File: config.mk
export PLATFORM = asap7
export DESIGN_NAME = mem_responder
export DESIGN_NICKNAME = d
export VERILOG_FILES = /design/src/rtl/mem_pkg.sv /design/src/rtl/mem_responder.sv
export SDC_FILE = /design/constraint.sdc
export NUM_CORES = 1
export LEC_CHECK = 0
export ABC_AREA = 1
export BUFFER_PORTS_ARGS = -buffer_cell BUFx2_ASAP7_75t_R
export CAP_MARGIN = 5
export CORE_MARGIN = 1
export CORE_UTILIZATION = 58
export CORNER = BC
export CTS_BUF_LIST = BUFx4_ASAP7_75t_R
export DETAILED_ROUTE_END_ITERATION = 7
export PLACE_DENSITY = 0.9
export RECOVER_POWER = 25
export SYNTH_ARGS = -nofsm -noshare
export SYNTH_HDL_FRONTEND = slang
export SYNTH_SLANG_ARGS = --single-unit
File: constraint.sdc
# times in ps, capacitances in fF
create_clock -name clk -period 260 [get_ports clk]
set_input_delay 26 -clock clk [delete_from_list [all_inputs] [get_ports clk]]
set_output_delay 26 -clock clk [all_outputs]
set_load 0.5 [all_outputs]
File: src/rtl/mem_pkg.sv
// Shared types for the memory responder: FSM states and request kinds.
// Imported by mem_responder.
package mem_pkg;

   typedef enum logic [1:0] {
      IDLE,
      ACCESS,
      DONE
   } state_t;

   typedef enum logic [1:0] {
      FETCH,
      READ,
      WRITE
   } kind_t;

endpackage

File: src/rtl/mem_responder.sv
// Bridges 16-bit CPU fetch/read/write requests onto an 8-bit external bus,
// one byte phase per lane with WAIT extra cycles per phase.
// Ports: clk, reset (sync, active-low); pc/ifetch, addr/rstrobe/wmask/wdata/
//   io_access from the CPU; idone/rdone/wdone/rdata back to it;
//   ext_addr/ext_wdata/ext_rdata/ext_oe_n/ext_we_n/ext_io to the bus.
module mem_responder
   import mem_pkg::*;
#(
   parameter int RV   = 16,
   parameter int VA   = 16,
   parameter int WAIT = 1
) (
   input  logic          clk,
   input  logic          reset,
   input  logic [VA-1:1] pc,
   input  logic          ifetch,
   input  logic [VA-1:1] addr,
   input  logic [1:0]    rstrobe,
   input  logic [1:0]    wmask,
   input  logic [RV-1:0] wdata,
   input  logic          io_access,
   output logic          idone,
   output logic          rdone,
   output logic          wdone,
   output logic [RV-1:0] rdata,
   output logic [VA-1:0] ext_addr,
   output logic [7:0]    ext_wdata,
   input  logic [7:0]    ext_rdata,
   output logic          ext_oe_n,
   output logic          ext_we_n,
   output logic          ext_io
);

   localparam logic [2:0] WCNT = 3'(WAIT);

   state_t        state;
   kind_t         kind;
   logic [VA-2:0] hw;
   logic [1:0]    lanes;
   logic          lane;
   logic [7:0]    wd_hi;
   logic [2:0]    cnt;
   logic [7:0]    lo;

   kind_t         req_kind;
   logic [1:0]    req_lanes;
   logic [VA-2:0] req_hw;
   logic          req;
   logic          first;

   // Request arbitration: write beats read beats fetch.
   always_comb begin
      req_kind  = FETCH;
      req_lanes = 2'b11;
      req_hw    = pc;
      if (wmask != 2'b00) begin
         req_kind  = WRITE;
         req_lanes = wmask;
         req_hw    = addr;
      end else if (rstrobe != 2'b00) begin
         req_kind  = READ;
         req_lanes = rstrobe;
         req_hw    = addr;
      end
   end

   assign req   = (wmask != 2'b00) | (rstrobe != 2'b00) | ifetch;
   // Even lane goes first whenever it is requested.
   assign first = ~req_lanes[0];

   always_ff @(posedge clk) begin
      if (!reset) begin
         state     <= IDLE;
         kind      <= FETCH;
         hw        <= '0;
         lanes     <= 2'b00;
         lane      <= 1'b0;
         wd_hi     <= 8'h00;
         cnt       <= 3'd0;
         lo        <= 8'h00;
         idone     <= 1'b0;
         rdone     <= 1'b0;
         wdone     <= 1'b0;
         rdata     <= '0;
         ext_addr  <= '0;
         ext_wdata <= 8'h00;
         ext_oe_n  <= 1'b1;
         ext_we_n  <= 1'b1;
         ext_io    <= 1'b0;
      end else begin
         idone <= 1'b0;
         rdone <= 1'b0;
         wdone <= 1'b0;
         unique case (state)
            IDLE: begin
               if (req) begin
                  kind      <= req_kind;
                  hw        <= req_hw;
                  lanes     <= req_lanes;
                  lane      <= first;
                  wd_hi     <= wdata[15:8];
                  cnt       <= WCNT;
                  ext_addr  <= {req_hw, first};
                  ext_oe_n  <= (req_kind == WRITE);
                  ext_we_n  <= (req_kind != WRITE);
                  ext_io    <= (req_kind != FETCH) & io_access;
                  ext_wdata <= (req_kind != WRITE) ? 8'h00 :
                               first ? wdata[15:8] : wdata[7:0];
                  state     <= ACCESS;
               end
            end
            ACCESS: begin
               if (cnt != 3'd0) begin
                  cnt <= cnt - 3'd1;
               end else if (!lane && lanes[1]) begin
                  // Even byte done, odd byte follows.
                  lo        <= ext_rdata;
                  lane      <= 1'b1;
                  cnt       <= WCNT;
                  ext_addr  <= {hw, 1'b1};
                  ext_wdata <= (kind == WRITE) ? wd_hi : 8'h00;
               end else begin
                  // Last phase: finish the bus cycle and report.
                  if (kind != WRITE) begin
                     // A lone byte is mirrored into both halves.
                     rdata <= (lanes == 2'b11) ? {ext_rdata, lo}
                                               : {ext_rdata, ext_rdata};
                  end
                  idone     <= (kind == FETCH);
                  rdone     <= (kind == READ);
                  wdone     <= (kind == WRITE);
                  ext_oe_n  <= 1'b1;
                  ext_we_n  <= 1'b1;
                  ext_io    <= 1'b0;
                  ext_wdata <= 8'h00;
                  state     <= DONE;
               end
            end
            DONE: begin
               state <= IDLE;
            end
            default: begin
               state <= IDLE;
            end
         endcase
      end
   end

endmodule

==> results of run 1 <==
[path summary, 6_finish.rpt]
kind	startpoint	endpoint	slack, ps	cells after the start
worst min-delay path	io_access	ext_io$_SDFFE_PN0P_	4	4
worst max register to register	cnt[0]$_SDFFE_PN0P_	ext_addr[9]$_SDFFE_PN0P_	44	6
worst max-delay path	cnt[0]$_SDFFE_PN0P_	ext_addr[9]$_SDFFE_PN0P_	44	6
worst min register to register	hw[9]$_SDFFE_PN0P_	hw[9]$_SDFFE_PN0P_	36	1
[routing by layer]
metal	vias to the layer above	global-route usage	share of wire
M7	-	0	0
M6	0	0	0
M5	0	0.0367	0.036
M4	53	0.0368	0.11
M3	309	0.196	0.49
M2	2667	0.219	0.36
M1	2139	-	-
[metrics by stage]
step	instances	instance area, µm²	utilization
floorplan	609	72.4	-
global placement	777	81.2	0.659
finish	817	84.4	0.686
CTS	813	84.2	0.683
detailed placement	777	81.2	0.659
global route	817	84.4	0.686
[critical path, cell delays in order (launching register included)]
cell and delay [ps]:
DFFHQNx1 52, NAND3x1 23, NOR2x1 21, INVx1 21
AOI21x1 59, OAI21x1 16, NOR2x1 11
[cell families (layout without fill, tap and decap cells)]
family	after synthesis	count (layout)	synth area share
DFF	86	86	0.346
and+or+nand+nor	180	180	0.253
AOI/OAI and AO/OA	187	187	0.289
buffers and inverters	156	282	0.111
[power breakdown]
| part | total (W) | switching, W | leakage, nW | internal, W |
|---|---|---|---|---|
| Combinational | 0.000629 | 0.000389 | 31.6 | 0.000240 |
| Clock | 0.000292 | 0.000191 | 1.14 | 0.000100 |
| Sequential | 0.000685 | 0.0000478 | 13.8 | 0.000637 |
| Total | 0.00161 | 0.000628 | 46.6 | 0.000978 |
[layout by cell type, fill, tap and decap left out]
cell / synthesis / layout
INVx3: 1 / 1
OR3x1: 1 / 1
OR2x2: 16 / 16
BUFx4: 1 / 9
NOR2x2: 11 / 11
INVx5: 0 / 2
AO21x1: 28 / 28
NAND2x1: 50 / 50
AOI21x1: 58 / 58
DFFHQNx1: 86 / 86
INVx1: 121 / 121
BUFx3: 3 / 11
BUFx2: 28 / 131
OAI21x1: 92 / 92
NOR2x1: 54 / 54
INVx6: 0 / 2
BUFx6f: 2 / 2
AND3x1: 8 / 8
OA21x2: 8 / 8
NAND2x2: 1 / 1
NAND3x1: 26 / 26
AOI211x1: 1 / 1
AND2x2: 13 / 13
INVx2: 0 / 3
[sequential cells by signal, indices dropped and copies added, names as in the netlist, 2 cells and up]
register,cells
rdata,16
ext_addr,15
hw,15
ext_wdata,8
lo,8
wd_hi,8
cnt,3
kind,2
lanes,2
state,2
[cell type report]
class,instances,area (µm²),area share
multi-input cells,367,39.3,0.465
flip-flops and latches,86,25.1,0.297
repair buffers,144,10.8,0.128
inverters,122,5.37,0.0635
well taps,82,2.39,0.0283
clock buffers,9,0.919,0.0109
clock inverters,7,0.612,0.00725
==> impl_results.md, run 1 <==
- Io pins: 108
- Length of routed wiring on M2: 487 µm
- Clk slew on worst S/H paths: 22 ps
- Status: completed
- Latest clock arrival within the worst-skew pair: 49 ps
- Leading area contributor after synthesis: DFFHQNx1
- Root Driver: BUFx4
- Core area: 123 µm²
- Worst hold path class: input port to flop
- Netlist Area Pre-Place: between 70 and 80 µm²
- DIE WIDTH: 13.2 µm
- Final min period: 216 ps
- Final hold slack: between 3 and 4 ps
- CP arrival: 256 ps
- Yosys top cell area share: 0.346
- Syn Inst Count: 609
- Seq cells post-synth: 86
- CP Class: flop to flop
- Fmax: ~4600 MHz
- Router iterations before antenna repair: 4
- Clk_skew: 3.74 ps
- Routability Congestion: roughly 0.56
- Syn. warnings: 1
- Top FF cell, synth: DFFHQNx1
- Critical Path RT: 300 ps
- Startpoint types: flop
- Post-synthesis sequential area ratio: 0.346
- Final Hold Viols: 0
- Vias per inst: 6.33
- Wire length per cell: 1.64 µm
- Die H: 13.2 µm
- Gr ovfl total: 0
- Dpl ws: around 42 ps
- Cell Pwr Density: between 15000 and 20000 nW/µm²
- Total power: 0.00161 W
- Synth top area cells: DFFHQNx1 (35%), OAI21x1 (15%), AOI21x1 (9.3%)
- Vias: 5168
- Htree depth: 3
- Worst slew pin tran: around 130 ps
- Max-slew violations: 0
- CTS tree: built
- Pin count of the biggest net entering global routing: 39
- # clock sinks: 86
- Post-synth top cells: INVx1 (121), OAI21x1 (92), DFFHQNx1 (86)
- Share of layout cells above drive strength 1: 0.286
- RSZ-0062 raised after global routing: no
- Pleak: 46.6 nW
- IO Port Bufs: 107
- Most common cell in the netlist: INVx1
- Tcrit/Tclk final: 0.832
- Post-CTS Setup Inserts: 0
- Residual DRC: 0
- Drt first-iter violations: 77
- WL M4: ~150 µm
- Critical Path End Type: flop
- PostCTS Resize Cnt: 0
- Cts hold-fix bufs: 20
- Area Growth Syn to Fin: 16.6%
- Setup TNS: 0 ps
- Site Rows: 41
- ANT cells: 0
- Unique masters post-synth: 21
- Initial Utilization: 0.588
- Setup WS post-layout: 43.8 ps
- Die area: 174 µm²
- VDD IR max: just over 10 mV
- Bufs on Longest Clock Path: 2
- Crit-path max FO: 15
- Layout Nets: 792
- Final setup vio count: 0
- FFs w/ async S/R, synth: 0
- GRT Total Usage: 0.0996
- Syn_nets: 671
- DRT Wirelength: 1.34 mm
- Number of global-route vias before repair: 4995
- Post-DRT Antenna Nets: 0
- CTS buffer count: 9
- Mean Syn Cell Area: 0.119 µm²
- DP HPWL: around 1 mm
- Max-slew headroom: 0.589
- Total of max-cap violations: 0
- Detail Route M3 WL: 650 µm
- FILL cells: 545
- First-pass GRT wire length: ~2.3 mm
Power figures use the tool's default switching activity.
==> run 2: changes to the inputs <==
- ABC_AREA: 1 -> 0
- CORE_UTILIZATION: 58 -> 52
- PLACE_DENSITY: 0.9 -> 0.86
- clock period: 260 -> 177 ps (I/O delays scaled with it)
==> impl_results.md, run 2 <==
- Status: completed
- Share of layout cells above drive strength 1: 0.532 (+0.246)
- GR peak layer: M2
- Post-route cell area: 84.1 µm² (-0.43%)
- RSZ-0062 raised after global routing: no
- M4 Use GR: 0.0316 (-0.00522)
- Pin count of the biggest net entering global routing: 28 (-28%)
- Simple-gate share of the synthesized area: 0.189 (-0.0640)
- Vias: 5491 (+6.3%)
- Clk slew on worst S/H paths: 19 ps (-3 ps)
- Seq cells post-synth: 86 (unchanged)
- Top FF cell, synth: DFFHQNx1
- Critical Path End Type: flop
- Syn. warnings: 1 (unchanged)
- Die H: 13.5 µm (+2.8%)
- GRT Total Usage: 0.101 (+0.00165)
- Tcrit/Tclk final: 0.971 (+0.139)
- Netlist Area Pre-Place: 69.3 µm² (-4.4%)
- Reg2reg setup slack: 5 ps (-39 ps)
- Wire length per cell: 1.97 µm (+20%)
- Layout Nets: 734 (-7.3%)
- Root Driver: BUFx4
- Syn_nets: 592 (-12%)
- Bufs on Longest Clock Path: 2 (unchanged)
- Startpoint types: flop
- Residual DRC: 0 (unchanged)
- Largest registers: rdata (16), ext_addr (15), hw (15)
- Latest clock arrival within the worst-skew pair: 48 ps (-2 ps)
- CTS tree: built
- Htree depth: 3 (unchanged)
- Mean Syn Cell Area: 0.131 µm² (+9.9%)
- Dpl ws: -10.2 ps (-52.6 ps)
- Most common cell in the netlist: DFFHQNx1
- DRT Wirelength: 1.50 mm (+12%)
- Unique masters post-synth: 31 (+48%)
- Routability Congestion: 0.565 (about the same)
- Final min period: 172 ps (-44.4 ps)
- RR Startpoint: state[1]$_SDFFE_PN0P_
- VDD IR max: 8.94 mV (-12%)
- Pleak: 51.1 nW (+9.7%)
- RR Endpoint: rdata[12]$_SDFFE_PN0P_
- Register bank with the most flops: rdata
- IO Port Bufs: 107 (unchanged)
- Max-slew violations: 0 (unchanged)
- Final setup vio count: 0 (unchanged)
- ANT cells: 0 (unchanged)
- Adder-Cell Fraction of Synth Area: 0 (unchanged)
- CP Class: flop to flop
- Critical path launch point: state[1]$_SDFFE_PN0P_
- CP arrival: 220 ps (-37 ps)
- Crit-path max FO: 24 (+9)
- Drt first-iter violations: 176 (+130%)
- Total of max-cap violations: 0 (unchanged)
- CTS buffer count: 9 (unchanged)
- Fmax: 5820 MHz (+26%)
- Die area: 183 µm² (+5.6%)
- FFs w/ async S/R, synth: 0 (unchanged)
- Post-synth top cells: DFFHQNx1 (86), OA211x2 (69), INVx1 (64)
- Critical Path RT: 225 ps (-75 ps)
- Commonest cells after routing, fill and taps aside: BUFx2 (135), DFFHQNx1 (83), OA211x2 (69)
- Syn Inst Count: 530 (-13%)
- Compound-Gate Fraction of Synth Area: 0.350 (+0.0608)
- Final Hold Viols: 0 (unchanged)
- Clk_skew: 2.87 ps (-0.872 ps)
- DIE WIDTH: 13.5 µm (+2.8%)
- Vias per inst: 7.22 (+14%)
- Post-DRT Antenna Nets: 0 (unchanged)
- Initial Utilization: 0.531 (-0.0571)
- Cell Pwr Density: 25600 nW/µm² (+34%)
- Critical hold path startpoint: wdata[14]
- Post-DP Area: 80.2 µm² (-1.2%)
- Post-synthesis sequential area ratio: 0.362 (+0.0158)
- GRT M2 Usage: 0.222 (+0.00262)
- Gr ovfl total: 0 (unchanged)
- Leading area contributor after synthesis: DFFHQNx1
- Site Rows: 42 (+2.4%)
- Worst hold path class: input port to flop
- FILL cells: 593 (+8.8%)
- M3 usage: 0.203 (+0.00676)
- # clock sinks: 86 (unchanged)
- Worst R2R Path Depth: 5 (-1)
- Setup WS post-layout: 5.21 ps (-38.6 ps)
- Io pins: 108 (unchanged)
- XOR/XNOR Fraction of Synth Area: 0 (unchanged)
- Crit path to: rdata[12]$_SDFFE_PN0P_
- Number of global-route vias before repair: 5228 (+4.7%)
- First-pass GRT wire length: 2.41 mm (+5.4%)
- DP HPWL: 1.11 mm (+9.4%)
- Core area: 130 µm² (+5.9%)
- Yosys top cell area share: 0.362 (+0.0158)
- Area Growth Syn to Fin: 21.4%
- Router iterations before antenna repair: 4 (unchanged)
- Largest family of logic cells by synthesized area: compound AO/OA/AOI/OAI gates
- Max-slew headroom: 0.792 (+0.202)
- Largest register FFs: 16 (unchanged)
- Worst slew pin tran: 66.6 ps (-64.8 ps)
- Synth top area cells: DFFHQNx1 (36%), OA211x2 (12%), AO31x2 (5.4%)
- Most common cell after layout, fill and taps aside: BUFx2
[run 2: cell count changes after synthesis, moves of 25 or more]
| cell | change |
|---|---|
| NAND3x1 | -25 |
| INVx1 | -57 |
| AOI21x1 | -42 |
| OA211x2 | +69 |
| OAI21x1 | -81 |
| NOR2x1 | -42 |
| AND2x2 | +25 |
[run 2: critical path: stages (launching register included)]
cell      delay (ps)
DFFHQNx2          51
INVx3              9
OR3x1             31
BUFx6f            24
OR4x1             27
OA211x2           26
[run 2: kinds of logic after synthesis]
family | after synthesis
simple gates | 141
buf+inv | 115
compound gates | 188
flops | 86
[run 2: power by group]
part	internal [W]	total, W	switching (W)
combinational	0.000399	0.000788	0.000389
sequential	0.000892	0.000946	0.0000537
clock	0.000153	0.000415	0.000262
total	0.00144	0.00215	0.000704
[run 2: layer usage]
| layer | vias up | wire (µm) |
|---|---|---|
| M7 | - | 0 |
| M6 | 0 | 0 |
| M5 | 0 | 76 |
| M4 | 82 | 163 |
| M3 | 398 | 734 |
| M2 | 2855 | 523 |
| M1 | 2156 | - |
[run 2: through the flow]
stage	cells	utilization	hold slack [ps]	total power [W]	TNS, ps
2_1_floorplan	530	-	28.8	0.00156	-50.0
3_3_place_gp	715	0.615	40.8	0.00173	-130
3_5_place_dp	715	0.615	41.3	0.00174	-259
4_1_cts	755	0.640	0.987	0.00214	0
5_1_grt	761	0.645	-0.0226	0.00221	0
6_report	761	0.645	2.09	0.00215	0
[run 2: worst min-delay path by stage]
stage                       endpoint  cells past startpoint
2_1_floorplan  wd_hi[0]$_SDFFE_PN0P_                      1
3_3_place_gp        idone$_SDFF_PP0_                      1
3_5_place_dp        idone$_SDFF_PP0_                      1
4_1_cts        wd_hi[0]$_SDFFE_PN0P_                      3
5_1_grt        wd_hi[1]$_SDFFE_PN0P_                      3
6_report       wd_hi[6]$_SDFFE_PN0P_                      3
[run 2: area by class of cell]
cell class | instances | area, µm² | area share
sequential | 86 | 25.1 | 0.299
tap | 84 | 2.45 | 0.0291
inverter | 65 | 2.87 | 0.0342
multi-input combinational | 329 | 37.5 | 0.447
clock buffer | 10 | 1.02 | 0.0121
timing repair buffer | 181 | 14.6 | 0.174
clock inverter | 6 | 0.452 | 0.00538
[run 2: what timing repair did]
item	4_1_cts	5_1_grt
cloned	0	1
endpoints found under the setup margin	16	4
endpoints found under the hold margin	24	3
setup buffers	0	2
gates resized for setup	1	3
hold buffers	24	3
==> run 3: changes to the inputs <==
- CORE_UTILIZATION: 52 -> 40
- CTS_BUF_LIST: BUFx4_ASAP7_75t_R -> unset
- PLACE_DENSITY: 0.86 -> 0.71
==> impl_results.md, run 3 (synthesis results as in run 2) <==
- CTS tree: built
- Number of global-route vias before repair: 5268 (+0.77%)
- Internal: 0.00161 W (+11%)
- Wire length per cell: 2.05 µm (+4.4%)
- Cell Pwr Density: 27300 nW/µm² (+7.0%)
- Final hold slack: 5.37 ps (+3.28 ps)
- Initial Utilization: 0.407 (-0.124)
- Total of max-cap violations: 0 (unchanged)
- Setup WS post-layout: 3.53 ps (-1.68 ps)
- Max-slew headroom: 0.772 (-0.0196)
- Pleak: 52.3 nW (+2.5%)
- WL M4: 165 µm (+1.2%)
- Drt first-iter violations: 238 (+35%)
- Length of routed wiring on M2: 570 µm (+9.0%)
- DR top layer: M5
- Gr ovfl total: 0 (unchanged)
- Total power: 0.00234 W (+8.8%)
- Clk_skew: 3.35 ps (+0.485 ps)
- Status: completed
- Largest registers: rdata (16), ext_addr (15), hw (15)
- CTS buffer count: 9 (unchanged)
- Clk slew on worst S/H paths: 21 ps (+2 ps)
- Worst slew pin tran: 72.9 ps (+6.27 ps)
- Die area: 230 µm² (+25%)
- DRT Wirelength: 1.59 mm (+6.0%)
- Worst hold path class: input port to flop
- Vias per inst: 7.13 (-1.2%)
- RSZ-0062 raised after global routing: no
- # clock sinks: 86 (unchanged)
- Fmax: 5760 MHz (-0.97%)
- Switching share of power: 0.312 (-0.0158)
- VDD IR max: 7.82 mV (-13%)
- Critical Path End Type: flop
- Latest clock arrival within the worst-skew pair: 49 ps (about the same)
- GRT Total Usage: 0.0831 (-0.0181)
- Final Hold Viols: 0 (unchanged)
- Tcrit/Tclk final: 0.980 (+0.00948)
- Routability Congestion: 0.567 (+0.34%)
- Startpoint types: flop
- Root Driver: BUFx4
- Setup TNS: 0 ps (unchanged)
- Site Rows: 48 (+14%)
- Commonest cells after routing, fill and taps aside: BUFx2 (139), DFFHQNx1 (84), OA211x2 (70)
- Router iterations before antenna repair: 4 (unchanged)
- Pin count of the biggest net entering global routing: 51 (+82%)
- DP HPWL: 1.15 mm (+3.7%)
- Clock power share: 0.256 (+0.063)
- Detail Route M3 WL: 786 µm (+7.1%)
- Final min period: 173 ps (+1.68 ps)
- Vias: 5509 (+0.33%)
- Register bank with the most flops: rdata
- Largest register FFs: 16 (unchanged)
- Io pins: 108 (unchanged)
- First-pass GRT wire length: 2.48 mm (+2.8%)
- Dpl ws: -8.61 ps (+1.62 ps)
- CP Class: flop to flop
- Htree depth: 3 (unchanged)
- Crit-path max FO: 24 (unchanged)
- Core area: 170 µm² (+30%)
- Bufs on Longest Clock Path: 2 (unchanged)
- Residual DRC: 0 (unchanged)
- ANT cells: 0 (unchanged)
- Critical Path RT: 226 ps (about the same)
- Post-CTS Setup Inserts: 0 (unchanged)
- Final setup vio count: 0 (unchanged)
- IO Port Bufs: 107 (unchanged)
- Share of layout cells above drive strength 1: 0.529 (-0.00295)
- Max-slew violations: 0 (unchanged)
- Logic pwr share: 0.341 (-0.026)
- Area Growth Syn to Fin: 23.5%
- Layout Nets: 734 (unchanged)
- CP arrival: 222 ps (+3 ps)
- Most common cell after layout, fill and taps aside: BUFx2
- P_sw: 0.000730 W (+3.6%)
- DIE WIDTH: 15.2 µm (+12%)
- Die H: 15.2 µm (+12%)
- Post-DRT Antenna Nets: 0 (unchanged)
- Register share of total power: 0.404 (-0.036)
## run 3: cell type report
class                   instances  area (µm²)
multi-input cells             330        37.5
inverters                      65        2.87
flip-flops and latches         86        25.1
well taps                      96        2.80
fillers                       843        84.5
repair buffers                180        14.9
clock buffers                  13        2.03
clock inverters                 3       0.335
## run 3: final timing paths
path	to	startpoint	cells after the start	slack, ps
worst max register to register	ext_addr[3]$_SDFFE_PN0P_	state[1]$_SDFFE_PN0P_	6	4
worst min-delay path	ext_wdata[4]$_SDFFE_PN0P_	wdata[4]	5	5
worst min register to register	idone$_SDFF_PP0_	kind[0]$_SDFFE_PN0P_	1	38
worst max-delay path	ext_addr[3]$_SDFFE_PN0P_	state[1]$_SDFFE_PN0P_	6	4
## run 3: stage by stage
step | cell area (µm²) | std cells | util
after floorplan | 69.4 | 530 | -
after global placement | 80.6 | 724 | 0.474
after global routing | 85.6 | 773 | 0.503
after detailed placement | 80.6 | 724 | 0.474
final | 85.6 | 773 | 0.503
after CTS | 85.2 | 771 | 0.501
## run 3: routing by layer
| layer | track usage | vias to the layer above |
|---|---|---|
| M7 | 0 | - |
| M6 | 0 | 0 |
| M5 | 0.0275 | 0 |
| M4 | 0.0269 | 72 |
| M3 | 0.169 | 356 |
| M2 | 0.181 | 2921 |
| M1 | - | 2160 |
## run 3: what timing repair did
item | in CTS | in global routing
hold endpoints to repair | 27 | 1
hold buffers | 31 | 1
resized for setup | 0 | 3
endpoints found under the setup margin | 0 | 35
## run 3: worst max-delay path, cell delays in order, from the launching register on
cell	delay [ps]
DFFHQNx1	48
BUFx6f	25
NAND3x2	21
BUFx3	20
OAI21x1	12
BUFx6f	22
AO31x2	17
## run 3: power groups by stage
stage | registers [W] | logic, W | clock network [W]
after floorplan | 0.000967 | 0.000590 | 0
after global placement | 0.000972 | 0.000763 | 0
after detailed placement | 0.000973 | 0.000772 | 0
after CTS | 0.000944 | 0.000790 | 0.000603
after global routing | 0.000948 | 0.000829 | 0.000624
final | 0.000944 | 0.000797 | 0.000599
